--- src/rtl/sdram_arb_pkg.sv ---
// ============================================================================
// Module : sdram_arb_pkg
// Brief  : Shared types and default sizes for the SDRAM request arbiter.
// Rev    : 1.0  initial release
// ============================================================================
`default_nettype none

package sdram_arb_pkg;

  localparam int c_dram_burst_size = 8;
  localparam int c_dram_dataw      = 16;
  localparam int c_req_addrw       = 24;
  localparam int c_beatw           = $clog2(c_dram_burst_size);

  typedef enum logic [1:0] {
    IDLE     = 2'd0,
    GRANT_WR = 2'd1,
    GRANT_RD = 2'd2
  } t_arb_state;

  typedef enum logic {
    SIDE_WR = 1'b0,
    SIDE_RD = 1'b1
  } t_side;

  typedef struct packed {
    logic [c_req_addrw-1:0]                           addr;
    logic [c_dram_burst_size-1:0][c_dram_dataw-1:0] data;
  } t_wr_req;

endpackage

`default_nettype wire

--- src/rtl/sdram_rd_credit.sv ---
// ============================================================================
// Module : sdram_rd_credit
// Brief  : Counts read bursts outstanding in the SDRAM controller and flags
//          beats that arrive with nothing outstanding.
// Rev    : 1.0  initial release
// ============================================================================
`default_nettype none

module sdram_rd_credit
  import sdram_arb_pkg::*;
#(
  parameter int p_dram_burst_size = c_dram_burst_size,
  parameter int p_rd_credits      = 64,
  parameter int p_beatw           = c_beatw
) (
  input  logic                            i_clk,
  input  logic                            i_rst_n,
  input  logic                            i_rd_capture,
  input  logic                            i_rd_beat,
  output logic [$clog2(p_rd_credits):0]   o_rd_inflight,
  output logic                            o_err
);

  localparam int c_infw = $clog2(p_rd_credits) + 1;

  logic [p_beatw-1:0] r_beat_cnt;
  logic [c_infw-1:0]  r_inflight;
  logic               r_err;
  logic               w_none_out;
  logic               w_beat_ok;
  logic               w_burst_done;

  always_comb begin
    w_none_out   = (r_inflight == '0);
    w_beat_ok    = i_rd_beat && !w_none_out;
    w_burst_done = w_beat_ok && (r_beat_cnt == p_beatw'(p_dram_burst_size - 1));
  end

  // Orphan beats are not counted so the burst boundary stays aligned to real data.
  always_ff @(posedge i_clk) begin
    if (!i_rst_n) begin
      r_beat_cnt <= '0;
      r_inflight <= '0;
      r_err      <= 1'b0;
    end else begin
      if (w_beat_ok) begin
        r_beat_cnt <= r_beat_cnt + 1'b1;
      end
      if (i_rd_beat && w_none_out) begin
        r_err <= 1'b1;
      end
      case ({i_rd_capture, w_burst_done})
        2'b10:   r_inflight <= r_inflight + 1'b1;
        2'b01:   r_inflight <= r_inflight - 1'b1;
        default: r_inflight <= r_inflight;
      endcase
    end
  end

  assign o_rd_inflight = r_inflight;
  assign o_err         = r_err;

endmodule

`default_nettype wire

--- src/rtl/sdram_req_arbiter.sv ---
// ============================================================================
// Module : sdram_req_arbiter
// Brief  : Fair write/read burst arbiter in front of sdram_ctrl with urgent
//          read pre-emption and read-credit throttling.
// Rev    : 1.0  initial release
// ============================================================================
`default_nettype none

module sdram_req_arbiter
  import sdram_arb_pkg::*;
#(
  parameter int p_dram_burst_size = c_dram_burst_size,
  parameter int p_dram_dataw      = c_dram_dataw,
  parameter int p_req_addrw       = c_req_addrw,
  parameter int p_max_streak      = 4,
  parameter int p_rd_credits      = 64
) (
  input  logic                                          i_clk,
  input  logic                                          i_rst_n,
  input  logic                                          i_wr_valid,
  input  logic [p_req_addrw-1:0]                        i_wr_addr,
  input  logic [p_dram_burst_size-1:0][p_dram_dataw-1:0] i_wr_data,
  output logic                                          o_wr_ready,
  input  logic                                          i_rd_valid,
  input  logic [p_req_addrw-1:0]                        i_rd_addr,
  output logic                                          o_rd_ready,
  input  logic                                          i_rd_urgent,
  input  logic                                          i_rd_beat,
  output logic                                          o_ctrl_wr_valid,
  output logic [p_req_addrw-1:0]                        o_ctrl_wr_addr,
  output logic [p_dram_burst_size-1:0][p_dram_dataw-1:0] o_ctrl_wr_data,
  input  logic                                          i_ctrl_wr_ready,
  output logic                                          o_ctrl_rd_valid,
  output logic [p_req_addrw-1:0]                        o_ctrl_rd_addr,
  input  logic                                          i_ctrl_rd_ready,
  output logic [$clog2(p_rd_credits):0]                 o_rd_inflight,
  output logic                                          o_err
);

  localparam int                    c_infw       = $clog2(p_rd_credits) + 1;
  localparam int                    c_streakw    = $clog2(p_max_streak + 1);
  localparam logic [c_infw-1:0]     c_credits    = c_infw'(p_rd_credits);
  localparam logic [c_streakw-1:0]  c_streak_max = c_streakw'(p_max_streak);

  t_arb_state                                    r_state;
  t_side                                         r_last;
  logic [c_streakw-1:0]                          r_streak;
  logic [p_req_addrw-1:0]                        r_wr_addr;
  logic [p_dram_burst_size-1:0][p_dram_dataw-1:0] r_wr_data;
  logic [p_req_addrw-1:0]                        r_rd_addr;

  logic  w_rd_ok;
  logic  w_at_lim;
  logic  w_grant_wr;
  logic  w_grant_rd;
  t_side w_win;

  always_comb begin
    w_rd_ok    = i_rd_valid && (o_rd_inflight < c_credits);
    w_at_lim   = (r_streak >= c_streak_max);
    w_grant_wr = 1'b0;
    w_grant_rd = 1'b0;
    if (i_rst_n && (r_state == IDLE)) begin
      if (w_rd_ok && i_rd_urgent) begin
        w_grant_rd = 1'b1;
      end else if (w_rd_ok && i_wr_valid) begin
        if (w_at_lim && (r_last == SIDE_RD)) begin
          w_grant_wr = 1'b1;
        end else if (w_at_lim && (r_last == SIDE_WR)) begin
          w_grant_rd = 1'b1;
        end else if (r_last == SIDE_RD) begin
          w_grant_wr = 1'b1;
        end else begin
          w_grant_rd = 1'b1;
        end
      end else if (i_wr_valid) begin
        w_grant_wr = 1'b1;
      end else if (w_rd_ok) begin
        w_grant_rd = 1'b1;
      end
    end
    w_win = w_grant_rd ? SIDE_RD : SIDE_WR;
  end

  always_ff @(posedge i_clk) begin
    if (!i_rst_n) begin
      r_state   <= IDLE;
      r_last    <= SIDE_RD;
      r_streak  <= '0;
      r_wr_addr <= '0;
      r_wr_data <= '0;
      r_rd_addr <= '0;
    end else begin
      case (r_state)
        IDLE: begin
          if (w_grant_wr || w_grant_rd) begin
            r_last   <= w_win;
            r_streak <= (w_win != r_last) ? c_streakw'(1) :
                        (w_at_lim ? r_streak : r_streak + 1'b1);
          end
          if (w_grant_wr) begin
            r_state   <= GRANT_WR;
            r_wr_addr <= i_wr_addr;
            r_wr_data <= i_wr_data;
          end else if (w_grant_rd) begin
            r_state   <= GRANT_RD;
            r_rd_addr <= i_rd_addr;
          end
        end
        GRANT_WR: if (i_ctrl_wr_ready) r_state <= IDLE;
        GRANT_RD: if (i_ctrl_rd_ready) r_state <= IDLE;
        default:  r_state <= IDLE;
      endcase
    end
  end

  assign o_wr_ready      = w_grant_wr;
  assign o_rd_ready      = w_grant_rd;
  assign o_ctrl_wr_valid = (r_state == GRANT_WR);
  assign o_ctrl_wr_addr  = r_wr_addr;
  assign o_ctrl_wr_data  = r_wr_data;
  assign o_ctrl_rd_valid = (r_state == GRANT_RD);
  assign o_ctrl_rd_addr  = r_rd_addr;

  sdram_rd_credit #(
    .p_dram_burst_size (p_dram_burst_size),
    .p_rd_credits      (p_rd_credits),
    .p_beatw           ($clog2(p_dram_burst_size))
  ) u_rd_credit (
    .i_clk         (i_clk),
    .i_rst_n       (i_rst_n),
    .i_rd_capture  (w_grant_rd),
    .i_rd_beat     (i_rd_beat),
    .o_rd_inflight (o_rd_inflight),
    .o_err         (o_err)
  );

endmodule

`default_nettype wire

--- config.mk ---
export PLATFORM = ihp-sg13g2
export DESIGN_NAME = sdram_req_arbiter
export DESIGN_NICKNAME = d
export VERILOG_FILES = /design/src/rtl/sdram_arb_pkg.sv /design/src/rtl/sdram_rd_credit.sv /design/src/rtl/sdram_req_arbiter.sv
export SDC_FILE = /design/constraint.sdc
export NUM_CORES = 1
export LEC_CHECK = 0
export ABC_CLOCK_PERIOD_IN_PS = 1430
export BUFFER_PORTS_ARGS = -buffer_cell sg13g2_buf_2
export CAP_MARGIN = 20
export CORE_MARGIN = 35
export CORE_UTILIZATION = 50
export CTS_CLUSTER_SIZE = 8
export DETAILED_ROUTE_END_ITERATION = 16
export PLACE_DENSITY = 0.83
export SYNTH_ARGS = -nofsm -noshare
export SYNTH_HDL_FRONTEND = slang
export SYNTH_SLANG_ARGS = --single-unit
--- constraint.sdc ---
create_clock -name i_clk -period 1.43 [get_ports i_clk]
set_input_delay 0.0715 -clock i_clk [delete_from_list [all_inputs] [get_ports i_clk]]
set_output_delay 0.0715 -clock i_clk [all_outputs]
set_load 0.01 [all_outputs]
==> results of run 1 <==
[repair_timing]
item,4_1_cts,5_1_grt
gates resized for setup,0,6
setup buffers,1,1
hold endpoints to repair,182,0
hold buffers,181,0
pin swaps,1,1
cloned,0,0
setup endpoints to repair,1,56
[cell families (layout without fill, tap and decap cells)]
| group | count (synthesis) | in the layout | share of synthesized area |
|---|---|---|---|
| buffers and inverters | 55 | 688 | 0.03500 |
| AND/OR/NAND/NOR | 242 | 242 | 0.1393 |
| XOR/XNOR | 5 | 5 | 0.004762 |
| AO/OA/AOI/OAI | 37 | 37 | 0.02285 |
| other | 1 | 191 | 0.0004762 |
| multiplexers | 157 | 157 | 0.1869 |
| flip-flops | 190 | 190 | 0.6107 |
[area by class of cell]
| class | instances | area (um^2) | area share |
|---|---|---|---|
| clock buffer | 49 | 1504 | 0.06101 |
| multi-input combinational | 441 | 5392 | 0.2187 |
| inverter | 9 | 54.43 | 0.002208 |
| antenna | 1 | 5.443 | 0.0002208 |
| tie | 190 | 1379 | 0.05593 |
| timing repair buffer | 628 | 7000 | 0.2839 |
| sequential | 190 | 9310 | 0.3776 |
| clock inverter | 2 | 10.89 | 0.0004415 |
[registers in the layout, indices dropped and copies added, names as in the netlist]
name	count
o_ctrl_wr_data	128
o_ctrl_rd_addr	24
o_ctrl_wr_addr	24
u_rd_credit.o_rd_inflight	7
u_rd_credit.r_beat_cnt	3
r_state	2
r_last	1
u_rd_credit.o_err	1
[path summary, 6_finish.rpt]
kind | end | cells after the start
max | o_ctrl_wr_data[111] | 10
min | r_state[0] | 6
max reg2reg | o_ctrl_wr_data[111] | 10
min reg2reg | o_ctrl_rd_addr[10] | 2
[power groups by stage]
stage | registers, W | clock network (W) | logic (W)
final | 0.00759 | 0.00508 | 0.00151
after global placement | 0.00763 | 0 | 0.00106
after detailed placement | 0.00764 | 0 | 0.00108
after floorplan | 0.00766 | 0 | 0.000555
after CTS | 0.00758 | 0.00497 | 0.00141
after global routing | 0.00760 | 0.00532 | 0.00160
[per-stage QoR]
step,setup TNS [ns],util,cells,total power [W],setup WS [ns]
2_1_floorplan,0,-,876,0.008216,0.2735
3_3_place_gp,0,0.6793,1275,0.008686,0.1048
3_5_place_dp,0,0.6793,1275,0.008713,0.06948
4_1_cts,0,0.8304,1508,0.01396,0.03560
5_1_grt,-0.2021,0.8319,1510,0.01452,-0.04442
6_report,0,0.8319,1510,0.01417,0.04633
[worst register-to-register path, stage by stage, from the launching register on]
cell	delay (ns)
dfrbpq_1	0.18
inv_1	0.05
o21ai_1	0.09
nand4_1	0.13
buf_2	0.11
buf_1	0.08
buf_8	0.08
buf_2	0.13
buf_4	0.14
mux2_1	0.15
and2_1	0.11
[cells in the mapped netlist (2+ instances only)]
cell        n  area (um^2)
inv_1       8        43.55
nand2_1    50        362.9
nand4_1     7        76.20
buf_8       2        47.17
nor2b_1     2        18.14
a22oi_1     2        21.70
a21oi_1    29        263.1
and2_1    155         1406
xnor2_1     3        43.55
nand3_1     2        18.14
buf_4       7        101.6
nor3_1      2        18.14
mux2_1    157         2849
dfrbpq_1  190         9308
and3_1      2        25.40
buf_2      13        117.9
buf_1      23        166.9
nor2_1     16        116.1
xor2_1      2        29.03
o21ai_1     4        36.29
[layout by cell type (no fill, tap or decap)]
| cell type | n |
|---|---|
| buf_4 | 10 |
| buf_16 | 16 |
| and2_1 | 155 |
| nand2_1 | 50 |
| nor2_1 | 16 |
| a22oi_1 | 2 |
| nand3b_1 | 1 |
| xor2_1 | 2 |
| tiehi | 190 |
| antennanp | 1 |
| nor2b_1 | 2 |
| o21ai_1 | 4 |
| dlygate4sd3_1 | 181 |
| nor3_1 | 2 |
| inv_1 | 10 |
| nor4_2 | 1 |
| nor2b_2 | 1 |
| nand2b_1 | 1 |
| xnor2_1 | 3 |
| inv_4 | 1 |
| and2_2 | 1 |
| dfrbpq_1 | 189 |
| a21oi_2 | 1 |
| nand4_1 | 7 |
| buf_1 | 52 |
| buf_8 | 35 |
| and3_1 | 2 |
| or4_1 | 1 |
| a21oi_1 | 29 |
| buf_2 | 383 |
| a21o_1 | 1 |
| nand3_1 | 2 |
| mux2_1 | 157 |
| dfrbpq_2 | 1 |
[per-layer routing]
layer	routed length (um)	up-vias	global-route usage
Metal5	46	-	0
Metal4	3305	4	0.009543
Metal3	22280	392	0.1646
Metal2	31540	4129	0.3271
Metal1	-	3896	-
==> reports/metrics.yaml, run 1 <==
holdWs_ns: 0.1862
fin_nets: 1693
area_growth_pct: 61.77
arrival_ns: 1.64
critical_path.max_fanout: 8
clock_skew_ns: 0.006654
cp_num_buf_inv: 6
vias: 8421
power_density_nw_per_um2: 574.9
ys_types: 31
ir_worst_vdd_mv: 24.81
coreArea_um2: 29640
clk_pin_slew_ns: 0.03
crit_family: "buffers and inverters"
gp_congestion: 0.6200
clock_latency_ns: 0.37
setup_violations: 0
cp_common_cell: "buf_2"
crit_path_top_delay_cell: "dfrbpq_1"
cts_buffer_depth: 3
grt_start_max_net_pins: 17
crit_chain: "inv_1 > o21ai_1 > nand4_1 > buf_2 > buf_1 > buf_8 > buf_2 > buf_4 > mux2_1 > and2_1"
switching_power_w: 0.002494
io_buffers: 371
drive_above_1_share: 0.2982
syn_avg_cell_area_um2: 22.18
row_count: 45
cts_tree: "built"
comb_power_share: 0.106
min-delay-start: "i_wr_valid"
yosysWarningCount: 1
final_max_slew_viol_count: 0
synth_area_um2: 15240
viasPerCell: 5.577
ys_seq_elements: 190
postRouteAntennaNets: 0
dpl.hpwl_mm: 36.02
antenna_found_initial: 1
remaining_drc_errors: 0
worstSetupPathType: "reg2reg"
required_ns: 1.68
cts_htree_levels: 5
cap_violations: 0
die_area_um2: 59820
drv_fanout: 1
drt-wirelength-per-cell_um: 37.86
fill_cells: 901
grt.total_usage: 0.1207
r2r_setup_slack_ns: 0.05
initial_utilization: 0.5142
taps: 0
die_height_um: 244.6
syn_inst: 687
final_area_um2: 24660
drt_iter0_drc: 667
ys_seq_area_frac: 0.6107
p_leak_nw: 582.1
grt_pass1_vias: 8528
min_period_ns: 1.384
die_w_um: 244.6
relSlewSlack: 0.8886
end_kind: "register"
critPathLaunch: "r_last"
grt_overflow_total: 0
period_share: 0.9676
fmax_ghz: 0.7227
tightest_slew_ns: 0.2793
clockRootBuffer: "buf_8"
ys.flop_type: "dfrbpq_1"
firstDrtPassIters: 5
clkPwrFrac: 0.358
sw_frac_of_total: 0.1760
pin_count: 372
max_stage_delay_ns: 0.18
grt_pass1_wl_mm: 76.59
min_path_type: "in2reg"
failed_checks: "fanout limit"
cts_buffers: 49
status: "complete, but fails checks"
rr_startpoint: "r_last"
setup.worst_path.start_class: "register"
pwr-share-seq: 0.535
dpl-instance-area_um2: 20130
routed_wl_mm: 57.18
p_int_w: 0.01168
hold_viol_final: 0
clock-sinks: 190
No activity file was read; power rests on OpenSTA's default activity.
==> inputs of run 2 (changes only) <==
Settings changed: MAX_ROUTING_LAYER from default to Metal4.
==> run 2 against run 1 <==
Compared with the run above:
- the run still ends with fanout limit unresolved
- wire length decreased by 0.26%
- largest power group unchanged
- combinational power hardly changed
- critical path type unchanged
- first-iteration DRC count down 2.7%
- worst hold slack better by 0.0072 ns
- critical endpoint is now o_ctrl_wr_data[1]
- sequential share of layout area about the same
- via count up 0.36%
- die area stayed put
- core utilization hardly changed
- clock-buffer cell count stayed put
==> reports/metrics.yaml, run 2 (synthesis gave the netlist of run 1 again) <==
grt.total_usage: 0.1668
power_density_nw_per_um2: 574.2
die_w_um: 244.6
fin_nets: 1693
relSlewSlack: 0.8852
required_ns: 1.68
grt_start_max_net_pins: 17
clock_skew_ns: 0.006582
cap_violations: 0
mostFrequentLayoutCell: "buf_2"
drive_above_1_share: 0.2989
critical_path.max_fanout: 8
clock_latency_ns: 0.37
cts_buffers: 49
clockRootBuffer: "buf_8"
initial_utilization: 0.5142
arrival_ns: 1.65
taps: 0
setup.worst_path.start_class: "register"
setup_violations: 0
antenna_found_initial: 1
viasPerCell: 5.597
status: "complete, but fails checks"
seq_area_um2: 9310
drv_fanout: 1
end_kind: "register"
cts_htree_levels: 5
cts_buffer_depth: 3
vias: 8451
final_area_um2: 24660
postRouteAntennaNets: 0
dpl.hpwl_mm: 36.02
grt_overflow_total: 0
cts_tree: "built"
r2r_setup_slack_ns: 0.04
final_max_slew_viol_count: 0
failed_checks: "fanout limit"
clk_pin_slew_ns: 0.03
p_leak_nw: 582.0
drt_iter0_drc: 649
clock-sinks: 190
dpl-instance-area_um2: 20130
coreArea_um2: 29640
drt-wirelength-per-cell_um: 37.77
routed_wl_mm: 57.03
fin_util: 0.8321
mostFrequentLayoutCells: "382 x buf_2, 190 x tiehi, 189 x dfrbpq_1"
row_count: 45
area_growth_pct: 61.82
period_share: 0.9745
min_path_type: "in2reg"
largest_reg_flops: 128
firstDrtPassIters: 5
pin_count: 372
grt_pass1_vias: 8548
min_period_ns: 1.394
remaining_drc_errors: 0
hold_viol_final: 0
total_power_w: 0.01416
die_height_um: 244.6
fill_cells: 901
worstSetupPathType: "reg2reg"
io_buffers: 371
multi_input_area_um2: 5392
grt_pass1_wl_mm: 77.06
fmax_ghz: 0.7176
die_area_um2: 59820
gp_congestion: 0.7806
tightest_slew_ns: 0.2879
ir_worst_vdd_mv: 24.75
[run 2: cell count changes in the layout (fill, tap and decap cells not counted)]
cell and delta:
buf_2 -1, buf_4 +1, inv_1 -1, inv_2 +1
[run 2: per-layer routing]
| metal | global-route usage | vias to the layer above | wire (um) |
|---|---|---|---|
| Metal2 | 0.3255 | 4108 | 30870 |
| Metal3 | 0.1657 | 451 | 22260 |
| Metal5 | - | - | 0 |
| Metal1 | - | 3892 | - |
| Metal4 | 0.009470 | 0 | 3900 |
[run 2: critical path, stage by stage, from the launching register on]
cell and delay, ns:
dfrbpq_1 0.18, inv_1 0.05, o21ai_1 0.09, nand4_1 0.13
buf_2 0.11, buf_1 0.08, buf_8 0.08, buf_4 0.10
buf_4 0.12, mux2_1 0.19, and2_1 0.12
[run 2: worst paths after layout]
| check | startpoint | end | cells after the start |
|---|---|---|---|
| max | r_last | o_ctrl_wr_data[1] | 10 |
| min | i_wr_valid | r_state[0] | 6 |
| max reg2reg | r_last | o_ctrl_wr_data[1] | 10 |
| min reg2reg | o_ctrl_rd_addr[10] | o_ctrl_rd_addr[10] | 2 |
[run 2: per-stage QoR]
stage	hold WS, ns	TNS (ns)	instances	setup slack [ns]
finish	0.1934	0	1510	0.03649
floorplan	0.1773	0	876	0.2735
global route	0.1950	-0.1188	1510	-0.04198
global placement	0.2422	0	1275	0.1048
detailed placement	0.2442	0	1275	0.06948
CTS	0.1471	0	1508	0.03560
[run 2: layout make-up]
type	instances	share of cell area
Sequential cell	190	0.3775
Timing Repair Buffer	628	0.2840
Multi-Input combinational cell	441	0.2186
Clock buffer	49	0.06099
Tie cell	190	0.05591
Inverter	9	0.002281
Clock inverter	2	0.0004414
Antenna cell	1	0.0002207
[run 2: repair_timing]
action,CTS,global route
hold buffers,181,0
hold endpoints to repair,182,0
setup buffers,1,1
pin swaps,1,1
resized for setup,0,7
setup endpoints to repair,1,54
[run 2: where the power goes]
| part | internal, W | total (W) | switching [W] |
|---|---|---|---|
| sequential | 0.00749 | 0.00759 | 0.0000971 |
| clock | 0.00333 | 0.00507 | 0.00174 |
| combinational | 0.000863 | 0.00151 | 0.000643 |
==> inputs of run 3 (changes only) <==
Settings changed: ABC_CLOCK_PERIOD_IN_PS 1430 to 1300, SLEW_MARGIN from default to 20.
Clock period 1.43 ns to 1.3 ns, I/O delays scaled along.
==> run 3 against run 2 <==
Compared with the run above:
- clock power grew 9.9%
- sequential cell count is the same
- clock-buffer cell count is the same
- clock skew grew 0.0042 ns
- largest cell class unchanged
- first-iteration DRC count grew 2.0%
- sequential share of layout area shrank 0.23 points
- the flow still finishes with violations (fanout limit)
- non-clock buffer count grew 9
- worst hold slack lost 0.11 ns
- register-to-register slack lost 0.02 ns
- die area is the same
==> reports/metrics.yaml, run 3 (synthesis gave the netlist of run 1 again) <==
status: "complete, but fails checks"
failed_checks: "fanout limit"
max_stage_delay_ns: 0.35
period_share: 0.9929
holdPathStages: 4
crit_path_top_delay_cell: "dlygate4sd3_1"
setup_violations: 0
n_antenna_cell: 0
drive_above_1_share: 0.3043
die_area_um2: 59820
setup.worst_path.start_class: "input pin"
power_density_nw_per_um2: 628.4
wl_metal4_mm: 3.718
drt_iter0_drc: 662
dp_cells: 1280
final_max_slew_viol_count: 0
tightest_slew_ns: 0.2106
r2r_setup_slack_ns: 0.02
clock-sinks: 190
cts_tree: "built"
taps: 0
clock_latency_ns: 0.38
antenna_found_initial: 0
viasPerCell: 5.536
min_period_ns: 1.291
fin_nets: 1702
die_w_um: 244.6
routed_wl_mm: 56.57
hold_path_end: "r_state[0]"
dpl.hpwl_mm: 35.93
fin_util: 0.8373
hold_viol_final: 0
postRouteAntennaNets: 0
min_path_type: "in2reg"
worst-r2r-cell-count: 8
gp_congestion: 0.7824
pin_count: 372
rsz0062_at_grt: "true"
cp_common_cell: "buf_1"
cts_buffer_depth: 3
drt-wirelength-per-cell_um: 37.26
area_growth_pct: 62.83
coreArea_um2: 29640
arrival_ns: 1.54
final_area_um2: 24820
final-instance-count-excl-fill: 1518
worstSetupPathType: "in2reg"
grt_pass1_vias: 8451
required_ns: 1.55
dpl-instance-area_um2: 20200
io_buffers: 371
relSlewSlack: 0.9160
mostFrequentLayoutCells: "381 x buf_2, 190 x tiehi, 189 x dfrbpq_1"
critical_path.max_fanout: 6
grt.total_usage: 0.1657
rr_startpoint: "r_state[0]"
fmax_ghz: 0.7747
clk_pin_slew_ns: 0.03
die_height_um: 244.6
wl_metal2_mm: 30.73
grt_pass1_wl_mm: 76.71
grt_start_max_net_pins: 17
initial_utilization: 0.5142
row_count: 45
clock_skew_ns: 0.01075
crit_chain: "dlygate4sd3_1 > buf_2 > nor2b_2 > nand4_1 > buf_1 > buf_1 > buf_1 > and2_2 > a22oi_1 > mux2_1"
largest_reg_flops: 128
ir_worst_vdd_mv: 5.817
end_kind: "register"
cts_htree_levels: 5
clockRootBuffer: "buf_8"
grt_overflow_total: 0
cts_buffers: 49
cap_violations: 0
r2r_end: "u_rd_credit.o_rd_inflight[4]"
remaining_drc_errors: 0
p_leak_nw: 578.0
dr_wl_metal3_mm: 22.12
mostFrequentLayoutCell: "buf_2"
drv_fanout: 1
vias: 8403
firstDrtPassIters: 5
min-delay-start: "i_wr_valid"
## run 3: changes by cell type in the layout (fill, tap and decap cells not counted), sizes merged
cell,change
buf,+10
antennanp,-1
dlygate4sd3,-1
## run 3: power breakdown
group,switching (W),internal [W]
Combinational,0.000715,0.000971
Sequential,0.000106,0.00824
Clock,0.00191,0.00366
## run 3: area by class of cell
type,count,area [um^2]
clock buffer,49,1504
fill,881,4821
clock inverter,2,10.89
inverter,9,58.06
multi-input combinational,441,5396
sequential,190,9310
timing repair buffer,637,7160
tie,190,1379
## run 3: worst max-delay path: cells and delay by family
family / cells / cell delay (ns)
AND/OR/NAND/NOR: 3 / 0.43
buffers and inverters: 5 / 0.74
AO/OA/AOI/OAI: 1 / 0.12
multiplexers: 1 / 0.18
## run 3: how the worst max path moves through the flow
| stage | from | endpoint | slack [ns] | depth (start not counted) |
|---|---|---|---|---|
| detailed placement | u_rd_credit.o_rd_inflight[6] | o_ctrl_wr_data[82] | 0.03 | 8 |
| global route | r_state[0] | o_rd_ready | -0.03 | 6 |
| global placement | r_last | o_ctrl_wr_data[13] | 0.08 | 8 |
| finish | i_rst_n | u_rd_credit.o_rd_inflight[4] | 0.009 | 10 |
| CTS | r_state[0] | o_rd_ready | 0.001 | 6 |
| floorplan | u_rd_credit.o_rd_inflight[0] | u_rd_credit.o_rd_inflight[4] | 0.14 | 6 |
## run 3: stage by stage
step / setup slack, ns / setup TNS [ns] / power, W / hold WS, ns
2_1_floorplan: 0.1435 / 0 / 0.009037 / 0.1708
3_3_place_gp: 0.08059 / 0 / 0.009563 / 0.2337
3_5_place_dp: 0.03275 / 0 / 0.009590 / 0.2367
4_1_cts: 0.001172 / 0 / 0.01537 / 0.04341
5_1_grt: -0.02660 / -0.1011 / 0.01596 / 0.06804
6_report: 0.009220 / 0 / 0.01560 / 0.07893
## run 3: per-layer routing
metal | part of all wire | vias up | global-route usage
Metal1 | - | 3917 | -
Metal2 | 0.54 | 4085 | 0.3171
Metal3 | 0.39 | 401 | 0.1640
Metal4 | 0.066 | 0 | 0.01654
Metal5 | 0 | - | -
## run 3: what timing repair did
| action | CTS | global route |
|---|---|---|
| gates resized for setup | 3 | 20 |
| endpoints found under the setup margin | 1 | 56 |
| endpoints found under the hold margin | 184 | 0 |
| pin swaps | 1 | 2 |
| hold buffers | 180 | 0 |
| setup buffers | 2 | 5 |
